The PDK used here is ASAP7 with modified .lib files: the timing, capacitance and power values were changed, while the .lef, .gds and wire RC files are unchanged. All results below are for the modified .lib, and differ from what the original PDK gives.

## config.mk

```make
export PLATFORM = asap7
export DESIGN_NAME = reg_mem_mp
export DESIGN_NICKNAME = d
export VERILOG_FILES = /design/src/rtl/reg_mem_mp.sv
export SDC_FILE = /design/constraint.sdc
export NUM_CORES = 1
export LEC_CHECK = 0
export ABC_AREA = 0
export BUFFER_PORTS_ARGS = -buffer_cell BUFx3_ASAP7_75t_R
export CAP_MARGIN = 20
export CORE_AREA = 1 1 18.9 19.1
export CORNER = TC
export CTS_BUF_LIST = BUFx2_ASAP7_75t_R BUFx4_ASAP7_75t_R BUFx8_ASAP7_75t_R
export CTS_CLUSTER_DIAMETER = 5
export DETAILED_ROUTE_END_ITERATION = 8
export DIE_AREA = 0 0 19.9 20.1
export PLACE_DENSITY = 0.9
export SETUP_SLACK_MARGIN = 15.0
export SLEW_MARGIN = 20
export SYNTH_ARGS = -nofsm -noshare
export SYNTH_HDL_FRONTEND = slang
export SYNTH_SLANG_ARGS = --single-unit
export TC_NLDM_LIB_FILES = /design/modified/asap7sc7p5t_AO_RVT_TT_nldm_211120.lib /design/modified/asap7sc7p5t_INVBUF_RVT_TT_nldm_220122.lib /design/modified/asap7sc7p5t_OA_RVT_TT_nldm_211120.lib /design/modified/asap7sc7p5t_SIMPLE_RVT_TT_nldm_211120.lib /design/modified/asap7sc7p5t_SEQ_RVT_TT_nldm_220123.lib
```

## constraint.sdc

```tcl
# times in ps, capacitances in fF
create_clock -name clk -period 545 [get_ports clk]
set_clock_uncertainty 5 [all_clocks]
set_input_delay 81.75 -clock clk [delete_from_list [all_inputs] [get_ports clk]]
set_output_delay 81.75 -clock clk [all_outputs]
set_load 1 [all_outputs]
```

## src/rtl/reg_mem_mp.sv

```systemverilog
// reg_mem_mp: register memory with one write port, NUM_RD registered read ports and a clear sequencer
module reg_mem_mp #(
  parameter int DATA_WIDTH  = 8,
  parameter int ADDR_BITS   = 5,
  parameter int DEPTH       = 24,
  parameter int NUM_RD      = 2,
  parameter int WRITE_FIRST = 1
) (
  input  logic                         clk,
  input  logic                         rst,
  input  logic                         clr,
  input  logic                         wen,
  input  logic [ADDR_BITS-1:0]         waddr,
  input  logic [DATA_WIDTH-1:0]        wdata,
  input  logic [NUM_RD-1:0]            ren,
  input  logic [NUM_RD*ADDR_BITS-1:0]  raddr,
  output logic [NUM_RD*DATA_WIDTH-1:0] rdata,
  output logic [NUM_RD-1:0]            rvalid,
  output logic [NUM_RD-1:0]            rerr,
  output logic                         werr,
  output logic                         busy
);
  localparam int PW = DEPTH > 1 ? $clog2(DEPTH) : 1;
  typedef enum logic {CLEAR, READY} state_t;
  state_t state_q, state_d;
  logic [PW-1:0] clr_ptr_q, clr_ptr_d;
  logic busy_q, busy_d, werr_q, werr_d;
  logic [NUM_RD-1:0] rvalid_q, rvalid_d, rerr_q, rerr_d;
  logic [NUM_RD*DATA_WIDTH-1:0] rdata_q, rdata_d;
  logic [DATA_WIDTH-1:0] mem [DEPTH];
  logic mem_we, wr_ok;
  logic [ADDR_BITS-1:0] mem_addr, ra;
  logic [DATA_WIDTH-1:0] mem_wdata;
  assign wr_ok = 32'(waddr) < DEPTH;
  always_comb begin
    state_d   = state_q;
    clr_ptr_d = clr_ptr_q;
    busy_d    = busy_q;
    werr_d    = 1'b0;
    rvalid_d  = '0;
    rerr_d    = '0;
    rdata_d   = rdata_q;
    mem_we    = 1'b0;
    mem_addr  = ADDR_BITS'(clr_ptr_q);
    mem_wdata = '0;
    ra        = '0;
    if (state_q == CLEAR) begin
      mem_we    = 1'b1;
      clr_ptr_d = 32'(clr_ptr_q) == DEPTH - 1 ? '0 : clr_ptr_q + 1'b1;
      state_d   = 32'(clr_ptr_q) == DEPTH - 1 ? READY : CLEAR;
      busy_d    = 32'(clr_ptr_q) != DEPTH - 1;
    end else begin
      if (clr) begin
        state_d   = CLEAR;
        clr_ptr_d = '0;
        busy_d    = 1'b1;
      end
      if (wen) begin
        mem_we    = wr_ok;
        mem_addr  = waddr;
        mem_wdata = wdata;
        werr_d    = !wr_ok;
      end
      for (int i = 0; i < NUM_RD; i++) begin
        ra = raddr[i*ADDR_BITS +: ADDR_BITS];
        if (ren[i]) begin
          rvalid_d[i] = 1'b1;
          rerr_d[i]   = !(32'(ra) < DEPTH);
          rdata_d[i*DATA_WIDTH +: DATA_WIDTH] = rerr_d[i] ? '0 :
            (WRITE_FIRST != 0 && wen && waddr == ra) ? wdata : mem[ra];
        end
      end
    end
  end
  always_ff @(posedge clk) begin
    if (rst) begin
      state_q   <= CLEAR;
      clr_ptr_q <= '0;
      busy_q    <= 1'b1;
      werr_q    <= 1'b0;
      rvalid_q  <= '0;
      rerr_q    <= '0;
      rdata_q   <= '0;
    end else begin
      state_q   <= state_d;
      clr_ptr_q <= clr_ptr_d;
      busy_q    <= busy_d;
      werr_q    <= werr_d;
      rvalid_q  <= rvalid_d;
      rerr_q    <= rerr_d;
      rdata_q   <= rdata_d;
    end
  end
  // Storage is not reset; the clear sequence zeroes it instead.
  always_ff @(posedge clk) begin
    if (mem_we && !rst) mem[mem_addr] <= mem_wdata;
  end
  assign rdata  = rdata_q;
  assign rvalid = rvalid_q;
  assign rerr   = rerr_q;
  assign werr   = werr_q;
  assign busy   = busy_q;
endmodule

```

## asap7_excerpts/config.mk

```make
# Some lines of asap7/config.mk
# The design's config.mk overrides what is set with ?=.
export DONT_USE_CELLS          = *x1p*_ASAP7* *xp*_ASAP7*
export DONT_USE_CELLS          += SDF* ICG*
export MIN_ROUTING_LAYER       ?= M2
export MIN_CLK_ROUTING_LAYER   ?= M4
export MAX_ROUTING_LAYER       ?= M7
```

## asap7_excerpts/tech.lef

```lef
# Some lines of asap7/lef/asap7_tech_1x_201209.lef
LAYER M1
  TYPE ROUTING ;
  DIRECTION VERTICAL ;
  PITCH 0.036 ;
  WIDTH 0.018 ;
END M1
LAYER M2
  TYPE ROUTING ;
  DIRECTION HORIZONTAL ;
  WIDTH 0.018 ;
  PITCH 0.045 0.036 ;
END M2
LAYER M3
  TYPE ROUTING ;
  DIRECTION VERTICAL ;
  PITCH 0.036 ;
  WIDTH 0.018 ;
END M3
LAYER M4
  TYPE ROUTING ;
  DIRECTION HORIZONTAL ;
  PITCH 0.048 ;
  WIDTH 0.024 ;
END M4
LAYER M5
  TYPE ROUTING ;
  DIRECTION VERTICAL ;
  PITCH 0.048 ;
  WIDTH 0.024 ;
END M5
LAYER M6
  TYPE ROUTING ;
  DIRECTION HORIZONTAL ;
  PITCH 0.064 ;
  WIDTH 0.032 ;
END M6
LAYER M7
  TYPE ROUTING ;
  DIRECTION VERTICAL ;
  PITCH 0.064 ;
  WIDTH 0.032 ;
  TYPE ROUTING ;
  DIRECTION VERTICAL ;
END M7
# Some lines of asap7/lef/asap7sc7p5t_28_R_1x_220121a.lef
SITE asap7sc7p5t
  CLASS CORE ;
  SIZE 0.054 BY 0.270 ;
END asap7sc7p5t
```

## asap7_excerpts/setRC.tcl

```tcl
# Some lines of asap7/setRC.tcl
# Resistance in kohm and capacitance in fF, per um of wire. Final timing uses extracted values instead.
set_layer_rc -layer M2 -resistance 4.62311E-02 -capacitance 1.84542E-01
set_layer_rc -layer M3 -resistance 3.63251E-02 -capacitance 1.53955E-01
set_layer_rc -layer M4 -resistance 2.03083E-02 -capacitance 1.89434E-01
set_layer_rc -layer M5 -resistance 1.93005E-02 -capacitance 1.71593E-01
set_layer_rc -layer M6 -resistance 1.18619E-02 -capacitance 1.76146E-01
set_layer_rc -layer M7 -resistance 1.25311E-02 -capacitance 1.47030E-01
set_wire_rc -signal -resistance 3.23151E-02 -capacitance 1.73323E-01
set_wire_rc -clock -resistance 5.13971E-02 -capacitance 1.44549E-01
```

## asap7_excerpts/modified/cells.lib

```liberty
/* modified .lib (not the original values) */
/* An excerpt, not the whole library; the values are the modified ones that the flow read. Cells:
   for some kinds of gate, the type with the most total area after synthesis (run 1). It also covers
   part of the worst setup path after layout (run 1). Delay tables are given for some arcs of that
   path, cut to the rows and columns near its slews and loads. Of an arc's conditions, only those
   that set its delay on the path are kept. Further tables are examples, with their first few index
   points only. Units and nominal conditions, the same in each file, are given once. Other cells,
   attributes and tables are omitted. */
/* /design/modified/asap7sc7p5t_AO_RVT_TT_nldm_211120.lib (modified) */
library (asap7sc7p5t_AO_RVT_TT_nldm_211120) {
  delay_model : table_lookup;
  capacitive_load_unit (1,ff);
  leakage_power_unit : "1pW";
  time_unit : "1ps";
  voltage_unit : "1V";
  input_threshold_pct_fall : 50;
  input_threshold_pct_rise : 50;
  nom_voltage : 0.7;
  output_threshold_pct_fall : 50;
  output_threshold_pct_rise : 50;
  slew_lower_threshold_pct_fall : 10;
  slew_lower_threshold_pct_rise : 10;
  slew_upper_threshold_pct_fall : 90;
  slew_upper_threshold_pct_rise : 90;
  lu_table_template (delay_template_7x7_x1) {
    variable_1 : input_net_transition;
    variable_2 : total_output_net_capacitance;
  }
  power_lut_template (power_template_7x7_x1) {
    variable_1 : input_transition_time;
    variable_2 : total_output_net_capacitance;
  }
  cell (AO21x1_ASAP7_75t_R) {
    area : 0.08748;
    leakage_power () {
      value : 105.56;
    }
    pin (Y) {
      direction : output;
      function : "(A1 * A2) + (B)";
      max_capacitance : 46.08;
      timing () {
        related_pin : "A1";
        timing_sense : positive_unate;
        timing_type : combinational;
        cell_rise (delay_template_7x7_x1) {
          index_1 ("5, 10");
          index_2 ("0.72, 1.44, 2.88");
          values ( \
            "20.0259, 23.9565, 31.0987", \
            "21.3566, 25.2852, 32.421" \
          );
        }
      }
      internal_power () {
        related_pin : "B";
        when : "(!A1 * !A2)";
        rise_power (power_template_7x7_x1) {
          index_1 ("5, 10");
          index_2 ("0.72, 1.44");
          values ( \
            "0.150597, 0.156638", \
            "0.144399, 0.150098" \
          );
        }
      }
    }
    pin (A1) {
      direction : input;
      capacitance : 0.511543;
    }
    pin (A2) {
      direction : input;
      capacitance : 0.524418;
    }
    pin (B) {
      direction : input;
      capacitance : 0.525078;
    }
  }
}
/* /design/modified/asap7sc7p5t_INVBUF_RVT_TT_nldm_220122.lib (modified) */
library (asap7sc7p5t_INVBUF_RVT_TT_nldm_211120) {
  lu_table_template (delay_template_7x7_x1) {
    variable_1 : input_net_transition;
    variable_2 : total_output_net_capacitance;
  }
  cell (BUFx2_ASAP7_75t_R) {
    area : 0.0729;
    leakage_power () {
      value : 88.6769;
    }
    pin (Y) {
      direction : output;
      function : "A";
      max_capacitance : 92.16;
      timing () {
        related_pin : "A";
        timing_sense : positive_unate;
        timing_type : combinational;
        cell_rise (delay_template_7x7_x1) {
          index_1 ("5, 10, 20");
          index_2 ("1.44, 2.88");
          values ( \
            "26.5656, 31.7668", \
            "29.3542, 34.4461", \
            "34.4219, 39.5483" \
          );
        }
      }
    }
    pin (A) {
      direction : input;
      capacitance : 0.400709;
    }
  }
  cell (INVx1_ASAP7_75t_R) {
    area : 0.04374;
    leakage_power () {
      value : 37.3459;
    }
    pin (Y) {
      direction : output;
      function : "!A";
      max_capacitance : 46.08;
      timing () {
        related_pin : "A";
        timing_sense : negative_unate;
        timing_type : combinational;
        cell_fall (delay_template_7x7_x1) {
          index_1 ("20, 40, 80");
          index_2 ("0.72, 1.44, 2.88");
          values ( \
            "19.2016, 25.4112, 34.9632", \
            "25.2111, 33.8629, 46.7081", \
            "32.9793, 45.064, 63.0735" \
          );
        }
      }
    }
    pin (A) {
      direction : input;
      capacitance : 0.60133;
    }
  }
}
/* /design/modified/asap7sc7p5t_OA_RVT_TT_nldm_211120.lib (modified) */
library (asap7sc7p5t_OA_RVT_TT_nldm_211120) {
  lu_table_template (delay_template_7x7_x1) {
    variable_1 : input_net_transition;
    variable_2 : total_output_net_capacitance;
  }
  cell (OA211x2_ASAP7_75t_R) {
    area : 0.11664;
    leakage_power () {
      value : 79.223;
    }
    pin (Y) {
      direction : output;
      function : "(A1 * B * C) + (A2 * B * C)";
      max_capacitance : 92.16;
      timing () {
        related_pin : "A1";
        timing_sense : positive_unate;
        timing_type : combinational;
        cell_fall (delay_template_7x7_x1) {
          index_1 ("10, 20, 40");
          index_2 ("5.76, 11.52");
          values ( \
            "79.9028, 99.7736", \
            "84.3174, 104.194", \
            "93.3177, 113.13" \
          );
        }
      }
      timing () {
        related_pin : "B";
        timing_sense : positive_unate;
        timing_type : combinational;
        when : "(A1 * A2 * C)";
        cell_fall (delay_template_7x7_x1) {
          index_1 ("40, 80, 160");
          index_2 ("1.44, 2.88");
          values ( \
            "88.2964, 95.6409", \
            "114.067, 121.615", \
            "153.322, 161.886" \
          );
        }
      }
    }
    pin (A1) {
      direction : input;
      capacitance : 0.468568;
    }
    pin (A2) {
      direction : input;
      capacitance : 0.496232;
    }
    pin (B) {
      direction : input;
      capacitance : 0.37806;
    }
    pin (C) {
      direction : input;
      capacitance : 0.388276;
    }
  }
  cell (OA21x2_ASAP7_75t_R) {
    area : 0.10206;
    pin (Y) {
      direction : output;
      function : "(A1 * B) + (A2 * B)";
      max_capacitance : 92.16;
      timing () {
        related_pin : "A1";
        timing_sense : positive_unate;
        timing_type : combinational;
        cell_rise (delay_template_7x7_x1) {
          index_1 ("80, 160");
          index_2 ("1.44, 2.88, 5.76");
          values ( \
            "72.3198, 79.3447, 91.2509", \
            "91.5983, 98.9863, 111.115" \
          );
        }
      }
    }
    pin (A1) {
      direction : input;
      capacitance : 0.532497;
    }
    pin (A2) {
      direction : input;
      capacitance : 0.561495;
    }
    pin (B) {
      direction : input;
      capacitance : 0.549748;
    }
  }
}
/* /design/modified/asap7sc7p5t_SIMPLE_RVT_TT_nldm_211120.lib (modified) */
library (asap7sc7p5t_SIMPLE_RVT_TT_nldm_211120) {
  lu_table_template (delay_template_7x7_x1) {
    variable_1 : input_net_transition;
    variable_2 : total_output_net_capacitance;
  }
  power_lut_template (power_template_7x7_x1) {
    variable_1 : input_transition_time;
    variable_2 : total_output_net_capacitance;
  }
  cell (AND2x2_ASAP7_75t_R) {
    area : 0.08748;
    leakage_power () {
      value : 134.807;
    }
    pin (Y) {
      direction : output;
      function : "(A * B)";
      max_capacitance : 92.16;
      timing () {
        related_pin : "A";
        timing_sense : positive_unate;
        timing_type : combinational;
        cell_rise (delay_template_7x7_x1) {
          index_1 ("5, 10");
          index_2 ("1.44, 2.88");
          values ( \
            "22.3686, 26.4934", \
            "23.763, 27.8753" \
          );
        }
      }
      internal_power () {
        related_pin : "B";
        rise_power (power_template_7x7_x1) {
          index_1 ("5, 10, 20");
          index_2 ("1.44, 2.88, 5.76");
          values ( \
            "0.269649, 0.281857, 0.294357", \
            "0.264441, 0.276515, 0.289301", \
            "0.255059, 0.262066, 0.273218" \
          );
        }
      }
    }
    pin (A) {
      direction : input;
      capacitance : 0.478493;
    }
    pin (B) {
      direction : input;
      capacitance : 0.521059;
    }
  }
  cell (NAND2x1_ASAP7_75t_R) {
    area : 0.08748;
    leakage_power () {
      value : 42.8807;
    }
    pin (Y) {
      direction : output;
      function : "(!A) + (!B)";
      max_capacitance : 46.08;
    }
    pin (A) {
      direction : input;
      capacitance : 0.722834;
    }
    pin (B) {
      direction : input;
      capacitance : 0.722942;
    }
  }
  cell (NAND2x2_ASAP7_75t_R) {
    area : 0.1458;
    pin (Y) {
      direction : output;
      function : "(!A) + (!B)";
      max_capacitance : 92.16;
      timing () {
        related_pin : "A";
        timing_sense : negative_unate;
        timing_type : combinational;
        cell_rise (delay_template_7x7_x1) {
          index_1 ("80, 160, 320");
          index_2 ("11.52, 23.04");
          values ( \
            "92.1413, 129.129", \
            "127.238, 175.214", \
            "176.017, 242.279" \
          );
        }
      }
    }
    pin (A) {
      direction : input;
      capacitance : 1.4031;
    }
    pin (B) {
      direction : input;
      capacitance : 1.48885;
    }
  }
  cell (NOR2x1_ASAP7_75t_R) {
    area : 0.08748;
    leakage_power () {
      value : 36.1076;
    }
    pin (Y) {
      direction : output;
      function : "(!A * !B)";
      max_capacitance : 46.08;
      timing () {
        related_pin : "A";
        timing_sense : negative_unate;
        timing_type : combinational;
        cell_rise (delay_template_7x7_x1) {
          index_1 ("5, 10");
          index_2 ("0.72, 1.44, 2.88");
          values ( \
            "18.5173, 24.1151, 35.1427", \
            "21.5173, 27.1592, 38.2442" \
          );
        }
      }
    }
    pin (A) {
      direction : input;
      capacitance : 0.851156;
    }
    pin (B) {
      direction : input;
      capacitance : 0.864603;
    }
  }
  cell (OR3x1_ASAP7_75t_R) {
    area : 0.08748;
    leakage_power () {
      value : 62.2355;
    }
    pin (Y) {
      direction : output;
      function : "(A) + (B) + (C)";
      max_capacitance : 46.08;
      timing () {
        related_pin : "A";
        timing_sense : positive_unate;
        timing_type : combinational;
        cell_rise (delay_template_7x7_x1) {
          index_1 ("5, 10, 20");
          index_2 ("0.72, 1.44");
          values ( \
            "15.8326, 19.4743", \
            "17.8267, 21.4615", \
            "21.2479, 24.8916" \
          );
        }
      }
    }
    pin (A) {
      direction : input;
      capacitance : 0.461377;
    }
    pin (B) {
      direction : input;
      capacitance : 0.431388;
    }
    pin (C) {
      direction : input;
      capacitance : 0.431611;
    }
  }
  cell (XNOR2x2_ASAP7_75t_R) {
    area : 0.16038;
    leakage_power () {
      value : 130.095;
    }
    pin (Y) {
      direction : output;
      function : "(A * B) + (!A * !B)";
      max_capacitance : 92.16;
      timing () {
        related_pin : "A";
        timing_sense : positive_unate;
        timing_type : combinational;
        when : "B";
        cell_rise (delay_template_7x7_x1) {
          index_1 ("5, 10, 20");
          index_2 ("1.44, 2.88");
          values ( \
            "22.791, 26.6373", \
            "23.9926, 27.8385", \
            "26.3324, 30.1655" \
          );
        }
      }
    }
    pin (A) {
      direction : input;
      capacitance : 0.807304;
    }
    pin (B) {
      direction : input;
      capacitance : 0.780489;
    }
  }
}
/* /design/modified/asap7sc7p5t_SEQ_RVT_TT_nldm_220123.lib (modified) */
library (asap7sc7p5t_SEQ_RVT_TT_nldm_220123) {
  lu_table_template (delay_template_7x7) {
    variable_1 : input_net_transition;
    variable_2 : total_output_net_capacitance;
  }
  power_lut_template (passive_power_template_7x1) {
    variable_1 : input_transition_time;
  }
  cell (DFFHQNx1_ASAP7_75t_R) {
    area : 0.2916;
    leakage_power () {
      value : 133.247;
    }
    pin (QN) {
      direction : output;
      function : "IQN";
      max_capacitance : 46.08;
      timing () {
        related_pin : "CLK";
        timing_sense : non_unate;
        timing_type : rising_edge;
        cell_rise (delay_template_7x7) {
          index_1 ("20, 40, 80");
          index_2 ("1.44, 2.88, 5.76");
          values ( \
            "57.8844, 65.9803, 79.5534", \
            "63.3954, 71.4972, 85.0659", \
            "70.972, 79.0788, 92.6519" \
          );
        }
      }
    }
    pin (CLK) {
      direction : input;
      capacitance : 0.427262;
      internal_power () {
        when : "(!D * !QN)";
        fall_power (passive_power_template_7x1) {
          index_1 ("5, 10");
          values ( \
            "0.642697, 0.638854" \
          );
        }
      }
    }
    pin (D) {
      direction : input;
      capacitance : 0.50294;
    }
    ff (IQN,IQNN) {
      clocked_on : "CLK";
      next_state : "!D";
    }
  }
}
```

Results with the modified .lib:
### The excerpt's cells in the synthesized netlist (run 1)

Instances and area:

| cell | number | area of all instances (um^2) |
|---|---|---|
| DFFHQNx1 | 220 | 64.152 |
| AO21x1 | 328 | 28.693 |
| AND2x2 | 174 | 15.222 |
| NOR2x1 | 134 | 11.722 |
| NAND2x1 | 83 | 7.261 |
| OA211x2 | 58 | 6.765 |
| OA21x2 | 60 | 6.124 |
| BUFx2 | 78 | 5.686 |
| INVx1 | 74 | 3.237 |
| OR3x1 | 29 | 2.537 |
| NAND2x2 | 7 | 1.021 |
| XNOR2x2 | 6 | 0.962 |
| other types (26) | 282 | 34.875 |
| total | 1,533 | 188.257 |

### Worst setup path after layout (run 1), arc by arc

Extracted parasitics: loads include the wires, and delays are computed at the effective capacitance, not at the whole load.

| launch | value |
|---|---|
| path kind | register to register |
| launch clock arrival | 147.2 ps |

Arc by arc:

| cell | arc | edges | wire delay to the input (ps) | input transition (ps) | load (fF) | cell delay (ps) | output arrival (ps) |
|---|---|---|---|---|---|---|---|
| DFFHQNx1 | CLK->QN | rise->rise | 0.0 | 20.2 | 4.83 | 74.9 | 222.1 |
| INVx1 | A->Y | rise->fall | 0.8 | 56.7 | 2.09 | 45.3 | 268.2 |
| OA211x2 | B->Y | fall->fall | 0.2 | 52.4 | 0.55 | 91.7 | 360.0 |
| OA211x2 | A1->Y | fall->fall | 0.0 | 23.4 | 10.60 | 101.7 | 461.7 |
| NAND2x2 | A->Y | fall->rise | 0.8 | 89.6 | 12.91 | 100.3 | 562.8 |
| OA21x2 | A1->Y | rise->rise | 2.1 | 124.8 | 0.57 | 78.7 | 643.6 |

| end of the path | value |
|---|---|
| arrival | 643.7 ps |
| data required time | 669.7 ps |
| slack | 26.1 ps |

Results with the modified .lib:
==> results of run 1 <==
critical path: cells and delay by family, from the launching register on:
kind                   cells  cell delay [ps]
buffers and inverters      1               45
AOI/OAI and AO/OA          3              272
and+or+nand+nor            1              100
DFF                        1               75
logic make-up after synthesis:
family,Yosys count
buf+inv,224
xor+xnor,7
flops,220
simple gates,528
compound gates,554
registers in the layout, summed over array words and instances (netlist names):
| register | cells |
|---|---|
| state_q | 1 |
| clr_ptr_q | 5 |
| rdata | 16 |
| werr | 1 |
| mem | 192 |
| busy | 1 |
| rerr | 2 |
| rvalid | 2 |
metal layers:
metal  part of all wire  global-route usage  vias up
M1                    -                   -     5285
M2                 0.31               0.304     7560
M3                 0.48               0.271     1385
M4                 0.18              0.0527      177
M5                0.033              0.0311       14
M6               0.0024                   0        0
M7                    0                   0        -
final timing paths:
check	to	slack, ps	depth (start not counted)
worst max-delay path	mem[23][7]	26	5
worst max register to register	mem[23][7]	26	5
worst min-delay path	rerr[1]	9	3
worst min register to register	busy	66	1
per-stage QoR:
| step | worst slack, ps | hold WS [ps] | util | instances | total power, mW |
|---|---|---|---|---|---|
| finish | 26.1 | 9.47 | 0.621 | 1683 | 1.37 |
| floorplan | 87.7 | 56.0 | - | 1533 | 0.913 |
| detailed placement | 12.2 | 64.7 | 0.590 | 1602 | 0.942 |
| global route | 27.8 | 2.33 | 0.621 | 1683 | 1.39 |
| global placement | 21.8 | 57.8 | 0.590 | 1602 | 0.939 |
| CTS | 45.5 | 1.14 | 0.621 | 1682 | 1.36 |
cells in the final DEF (no fill, tap or decap), drive strengths merged:
master / instances
AO21: 328
DFFHQN: 220
AND2: 190
BUF: 154
NOR2: 134
NAND2: 90
INV: 88
OA21: 60
OA211: 58
AND3: 55
OR3: 29
AO222: 24
AOI22: 19
AOI211: 17
AOI21: 14
OAI21: 11
AND4: 11
OR4: 8
OR5: 7
AO22: 7
XNOR2: 7
AOI221: 6
AO221: 5
OR2: 4
AO32: 3
AO211: 1
OAI22: 1
area by class of cell:
| class | count | area [µm²] |
|---|---|---|
| fill | 1466 | 121 |
| multi-input combinational | 1089 | 107 |
| sequential | 220 | 64.2 |
| timing repair buffer | 103 | 10.6 |
| clock buffer | 51 | 7.76 |
| tap | 132 | 3.85 |
| inverter | 79 | 3.65 |
| clock inverter | 9 | 0.612 |
power by group through the flow:
stage               sequential, mW  combinational [mW]  clock (mW)
global route                 0.652               0.284       0.455
floorplan                    0.666               0.247           0
detailed placement           0.671               0.271           0
global placement             0.670               0.269           0
finish                       0.650               0.277       0.439
CTS                          0.649               0.274       0.437
==> results.yml, run 1 <==
run_status:
  status: "finished, final reports clean"
critical_path:
  slowest_delay_ps: 102
  crit_arrival_ps: 644
  cp.required_ps: 670
  cp-end-kind: "flop"
  criticalPathCategory: "reg2reg"
  start_kind: "flop"
  cp_common_cell: "OA211x2"
  crit_chain: "INVx1, OA211x2, OA211x2, NAND2x2, OA21x2"
  crit_slowest_cell: "OA211x2"
  cp_max_fo: 16
  startpoint: "clr_ptr_q[1]"
  reg2reg_from: "clr_ptr_q[1]"
layout:
  n_antenna_cell: 0
  fin_nets: 1557
  fin_area_um2: 198
  post_route_cells_drive_above_1_share: 0.335
  syn_to_final_growth_pct: 5.07
power:
  power.density_mw_per_mm2: 6900
  ir_drop_mv: 2.31
  p_clk_frac: 0.321
  p_int_mw: 1.07
  p_sw_uw: 300
  p_sw_frac: 0.219
  combPwrFrac: 0.203
  p_leak_nw: 136
  seq_power_share: 0.476
timing:
  worstMarginPinSlew_ps: 231
  period_minus_slack_ps: 519
  finalSetupViolCount: 0
  maxSlewHeadroom: 0.278
  max_freq_mhz: 1930
  finalHoldViolations: 0
  fin_crit_sh: 0.952
  drv_slew: 0
  grt_setup_unrepaired: "false"
  fin_setup_tns_ps: 0
synth:
  synth_fa_ha_area_frac: 0
  ys_seq_area_frac: 0.341
  synth-simple-area-share: 0.255
  async_flop_share: 0
  avgSynthCellArea_um2: 0.123
  yosysMostFrequentCell: "AO21x1"
  synth_commonest_cells: "AO21x1 (328), DFFHQNx1 (220), AND2x2 (174)"
  synth_xor_area_frac: 0.00604
  synth_top_cell_area_share: 0.341
  synth_comb_area_leader: "compound AO/OA/AOI/OAI gates"
  ys_types: 38
  synthFlopType: "DFFHQNx1"
  yosysWarnings: 1
  syn_area_um2: 188
  synth_area_leaders: "DFFHQNx1 (34%), AO21x1 (15%), AND2x2 (8.1%)"
  synth_top_area_cell: "DFFHQNx1"
  syn_nets: 1562
  synthCells: 1533
  synth_compound_area_frac: 0.308
  ys_ff_latch: 220
clock_tree:
  htree_num_levels: 2
  post_cts.repair.setup_buffers: 0
  cts_hold_buf: 20
  clock_latency_ps: 150
  clk_pin_slew_worst_paths_ps: 20
  ctsResizeCount: 0
  cts.sinks: 220
  root_buffer: "BUFx4"
  cts_tree: "done"
  clk_path_buf_depth: 3
  numCtsBuffers: 35
routing:
  vias: 14400
  ant_nets: 0
  first_pass_iters: 4
  wirelength_um: 4550
  wl_m2_um: 1400
  via_per_inst: 8.57
  m4_length_um: 811
  wl_m3_um: 2180
  drt_iter0_markers: 409
  wl_per_cell_um: 2.71
  drc: 0
floorplanning:
  start_util: 0.591
  core-area_um2: 319
  row_count: 66
  die_area_um2: 400
  ioPinCount: 51
  die_y_um: 20.1
  die-width_um: 19.9
placement:
  placed_cell_area_um2: 188
  dpl.hpwl_um: 3030
  place_congestion: 0.650
  portBuffers: 50
global_routing:
  grt_pass1_vias: 12700
  grt_first_pass_wirelength_um: 6840
  grt_max_degree: 45
  grt_remaining_overflow: 0
  grtUsageTotal: 0.135
hold_path:
  min_path_type: "in2reg"
  hp-start: "raddr[9]"
run:
  cap_violations: 0
No activity file was read; power rests on OpenSTA's default activity.
==> run 2: changes to the inputs <==
==> constraint.sdc (replaced) <==
# times in ps, capacitances in fF
create_clock -name clk -period 545 [get_ports clk]
set_clock_uncertainty 5 [all_clocks]
set_input_delay 0 -clock clk [delete_from_list [all_inputs] [get_ports clk]]
set_output_delay 0 -clock clk [all_outputs]
set_load 1 [all_outputs]
Results with the modified .lib:
==> run 2 against run 1 <==
Against the previous run: worst hold slack worse by 4.1 ps; sequential share of layout area shrank 0.76 points; die area did not move; sequential power hardly changed; total power grew 3.3%; final cell count increased by 3.4%; clock-buffer cell count is 4 higher; highest routed layer unchanged.
==> results.yml, run 2 (same netlist as run 1, synthesis figures left out) <==
power:
  power.density_mw_per_mm2: 6960
  total_power_mw: 1.41
  p_sw_frac: 0.218
  seq_power_share: 0.461
  p_clk_frac: 0.339
  p_int_mw: 1.10
  ir_drop_mv: 2.34
  combPwrFrac: 0.200
  p_leak_nw: 140
  p_sw_uw: 308
critical_path:
  crit_chain: "INVx3, AO21x1, AOI22x1, NAND2x1, NAND2x1, OA21x2"
  reg2reg_from: "state_q"
  criticalPathCategory: "reg2reg"
  cp-end-kind: "flop"
  crit_arrival_ps: 654
  reg2reg_to: "mem[20][6]"
  cp_common_cell: "NAND2x1"
  cp.required_ps: 676
  r2r_cells: 6
  cp_max_fo: 14
  slowest_delay_ps: 97
  start_kind: "flop"
  crit_slowest_cell: "DFFHQNx1"
  rrSetupSlack_ps: 22
routing:
  m4_length_um: 850
  vias: 14700
  wl_m2_um: 1390
  via_per_inst: 8.47
  ant_nets: 0
  wl_m3_um: 2260
  wirelength_um: 4710
  first_pass_iters: 4
  drt_iter0_markers: 360
  wl_per_cell_um: 2.71
  drc: 0
layout:
  n_antenna_cell: 0
  post_route_cells_drive_above_1_share: 0.359
  largest_reg_flops: 192
  final_cell_mix: "AO21x1 (328), DFFHQNx1 (220), AND2x2 (174)"
  syn_to_final_growth_pct: 7.61
  fin_nets: 1615
  fillers: 1322
  largest-register: "mem"
  final_common_cell: "AO21x1"
clock_tree:
  clk_path_buf_depth: 3
  numCtsBuffers: 38
  clock_latency_ps: 152
  htree_num_levels: 2
  cts_tree: "done"
  ctsResizeCount: 0
  post_cts.repair.setup_buffers: 0
  root_buffer: "BUFx4"
  cts_hold_buf: 77
  cts.sinks: 220
  clk_pin_slew_worst_paths_ps: 21
global_routing:
  top_usage_layer: "M2"
  grt_max_degree: 57
  grt_remaining_overflow: 0
  grt_first_pass_wirelength_um: 7040
  grt_pass1_vias: 13100
  grtUsageTotal: 0.139
  grt_use_m2: 0.299
  m3_usage: 0.283
  grt_use_m4: 0.0579
floorplanning:
  core-area_um2: 319
  die-width_um: 19.9
  row_count: 66
  start_util: 0.591
  ioPinCount: 51
  die_area_um2: 400
  die_y_um: 20.1
timing:
  period_minus_slack_ps: 523
  max_freq_mhz: 1910
  worstMarginPinSlew_ps: 205
  holdWs_ps: 5.34
  fin_setup_tns_ps: 0
  fin_crit_sh: 0.959
  finalSetupViolCount: 0
  finalHoldViolations: 0
  maxSlewHeadroom: 0.358
  grt_setup_unrepaired: "false"
  drv_slew: 0
placement:
  place_congestion: 0.632
  portBuffers: 50
  dpl.hpwl_um: 3010
hold_path:
  min_path_type: "in2reg"
  hp-start: "wdata[0]"
  hold_path_depth: 4
  hold_end: "mem[13][0]"
run:
  cap_violations: 0
run_status:
  status: "finished, final reports clean"
-- run 2: metal layers --
layer,vias to the layer above,part of all wire
M7,-,0
M6,0,0.0023
M5,18,0.042
M4,223,0.18
M3,1470,0.48
M2,7635,0.29
M1,5401,-
-- run 2: power by group through the flow --
stage / registers [mW] / clock network [mW] / logic, mW
floorplan: 0.666 / 0 / 0.247
global placement: 0.670 / 0 / 0.267
detailed placement: 0.671 / 0 / 0.270
CTS: 0.649 / 0.475 / 0.278
global route: 0.652 / 0.494 / 0.289
finish: 0.650 / 0.478 / 0.282
-- run 2: area by class of cell --
type	instances	area (µm²)	share of cell area
clock buffer	55	8.68	0.0428
inverter	79	3.65	0.0180
clock inverter	8	0.598	0.00295
sequential	220	64.2	0.317
tap	132	3.85	0.0190
timing repair buffer	158	14.4	0.0713
multi-input combinational	1089	107	0.529
-- run 2: worst max-delay path by stage --
stage / slack, ps / depth (start not counted) / start / endpoint
floorplan: 114 / 7 / clr_ptr_q[1] / mem[23][7]
global placement: 55 / 7 / state_q / rdata[8]
detailed placement: 47 / 7 / state_q / rdata[12]
CTS: 39 / 8 / state_q / rdata[14]
global route: 17 / 7 / state_q / rdata[12]
finish: 22 / 6 / state_q / mem[20][6]
-- run 2: worst max-delay path, delay by kind of cell (launching register included) --
family	cells	cell delay (ps)
buffers and inverters	1	73
DFF	1	97
and+or+nand+nor	2	152
AOI/OAI and AO/OA	3	177
-- run 2: per-stage QoR --
step,std cells,area [µm²],worst slack (ps),utilization
2_1_floorplan,1533,188,114,-
3_3_place_gp,1600,188,55.2,0.589
3_5_place_dp,1600,188,47.4,0.589
4_1_cts,1740,203,38.6,0.636
5_1_grt,1741,203,16.8,0.636
6_report,1741,203,22.2,0.636
==> run 3: changes to the inputs <==
--- a/config.mk
+++ b/config.mk
@@ -14,6 +14,7 @@
 export CTS_CLUSTER_DIAMETER = 5
 export DETAILED_ROUTE_END_ITERATION = 8
 export DIE_AREA = 0 0 19.9 20.1
+export GPL_TIMING_DRIVEN = 0
 export PLACE_DENSITY = 0.9
 export SETUP_SLACK_MARGIN = 15.0
 export SLEW_MARGIN = 20
==> constraint.sdc (replaced) <==
# times in ps, capacitances in fF
create_clock -name clk -period 580 [get_ports clk]
set_clock_uncertainty 5 [all_clocks]
set_input_delay 0 -clock clk [delete_from_list [all_inputs] [get_ports clk]]
set_output_delay 0 -clock clk [all_outputs]
set_load 1 [all_outputs]
Results with the modified .lib:
==> run 3 against run 2 <==
Against the previous run: first-iteration DRC count grew 45%; final cell count rose by 5.9%; sequential power is 5.4% lower; via count grew 6.7%; global-route usage rose by 1.8 points; combinational power fell by 2%; sequential cell count unchanged; critical path depth up 4; critical path type unchanged; critical endpoint is now rdata[15]; highest routed layer unchanged.
==> results.yml, run 3 (same netlist as run 1, synthesis figures left out) <==
layout:
  largest-register: "mem"
  final_cell_mix: "AO21x1 (328), DFFHQNx1 (220), AND2x2 (174)"
  n_antenna_cell: 0
  post_route_cells_drive_above_1_share: 0.397
  largest_reg_flops: 192
  final_common_cell: "AO21x1"
  fin_nets: 1721
  syn_to_final_growth_pct: 11.3
  fillers: 1449
clock_tree:
  htree_num_levels: 2
  cts.sinks: 220
  clk_pin_slew_worst_paths_ps: 22
  numCtsBuffers: 35
  clock_latency_ps: 153
  cts_tree: "done"
  clk_path_buf_depth: 3
  ctsResizeCount: 0
  post_cts.repair.setup_buffers: 0
  cts_hold_buf: 79
  root_buffer: "BUFx4"
routing:
  vias: 15700
  ant_nets: 0
  wl_per_cell_um: 2.90
  drt_iter0_markers: 523
  wirelength_um: 5350
  first_pass_iters: 4
  wl_m2_um: 1600
  wl_m3_um: 2490
  drc: 0
  via_per_inst: 8.53
  m4_length_um: 908
floorplanning:
  core-area_um2: 319
  start_util: 0.591
  die_y_um: 20.1
  row_count: 66
  die-width_um: 19.9
  die_area_um2: 400
  ioPinCount: 51
timing:
  maxSlewHeadroom: 0.537
  worstMarginPinSlew_ps: 148
  fin_crit_sh: 0.862
  finalHoldViolations: 0
  period_minus_slack_ps: 500
  finalSetupViolCount: 0
  grt_setup_unrepaired: "false"
  max_freq_mhz: 2000
  layout_setup_ws_ps: 80.0
  drv_slew: 0
  fin_setup_tns_ps: 0
placement:
  place_congestion: 0.683
  dpl_worst_slack_ps: 104
  dpl.hpwl_um: 3870
  portBuffers: 43
critical_path:
  cp.required_ps: 717
  criticalPathCategory: "reg2reg"
  slowest_delay_ps: 78
  crit_chain: "INVx3, BUFx3, AND2x2, OA21x2, OA21x2, BUFx2, AO21x1, BUFx2, AND3x1, BUFx2"
  cp-end-kind: "flop"
  cp_common_cell: "BUFx2"
  path_depth: 10
  start_kind: "flop"
  path_delay_family: "buffers and inverters"
  cp_max_fo: 10
  crit_slowest_cell: "OA21x2"
  path_buf_inv: 5
  r2r_cells: 10
  crit_arrival_ps: 637
power:
  p_leak_nw: 148
  p_sw_uw: 293
  p_clk_frac: 0.308
  power.density_mw_per_mm2: 6140
  combPwrFrac: 0.214
  seq_power_share: 0.478
  p_sw_frac: 0.228
  ir_drop_mv: 2.20
  p_int_uw: 992
run:
  cap_violations: 0
hold_path:
  hold_path_depth: 6
  min_path_type: "in2reg"
global_routing:
  grt_max_degree: 11
  grt_first_pass_wirelength_um: 7740
  grt_remaining_overflow: 0
  grt_pass1_vias: 13800
  grtUsageTotal: 0.157
run_status:
  status: "finished, final reports clean"
run 3: final cells by class:
| type | count | area [µm²] | share of cell area |
|---|---|---|---|
| inverter | 79 | 3.56 | 0.0170 |
| sequential | 220 | 64.2 | 0.306 |
| multi-input combinational | 1089 | 107 | 0.512 |
| buffer | 145 | 13.3 | 0.0637 |
| clock buffer | 47 | 7.20 | 0.0344 |
| timing repair buffer | 122 | 9.52 | 0.0455 |
| clock inverter | 9 | 0.627 | 0.00299 |
| tap | 132 | 3.85 | 0.0184 |
run 3: worst min-delay path: stages:
cell and delay [ps]:
BUFx2 20, BUFx3 29, INVx1 20, AOI21x1 15, OA211x2 48, BUFx3 28
run 3: through the flow:
stage                     instance area (µm²)  total power, mW  hold slack (ps)  utilization  instances
final                                     209             1.29             4.13        0.658       1843
after global routing                      209             1.31             4.89        0.658       1843
after CTS                                 209             1.27            0.289        0.658       1843
after detailed placement                  196            0.897             32.0        0.615       1708
after global placement                    196            0.893             32.3        0.615       1708
after floorplan                           188            0.858            -1.86            -       1533
run 3: power by group through the flow:
| stage | logic (mW) | registers (mW) | clock network [mW] |
|---|---|---|---|
| global route | 0.280 | 0.617 | 0.409 |
| finish | 0.275 | 0.615 | 0.396 |
| floorplan | 0.232 | 0.626 | 0 |
| global placement | 0.259 | 0.634 | 0 |
| CTS | 0.269 | 0.615 | 0.391 |
| detailed placement | 0.262 | 0.635 | 0 |
run 3: path summary, 6_finish.rpt:
check / from / slack (ps) / endpoint
worst max-delay path: state_q / 80 / rdata[15]
worst min-delay path: wdata[0] / 4 / rdata[0]
worst max register to register: state_q / 80 / rdata[15]
worst min register to register: busy / 59 / busy
run 3: layer usage:
metal,vias up,part of all wire,GRT usage
M3,1688,0.46,0.306
M4,278,0.17,0.0584
M2,8139,0.30,0.342
M5,14,0.064,0.0655
M1,5609,-,-
M7,-,0,0
M6,0,0.0019,0
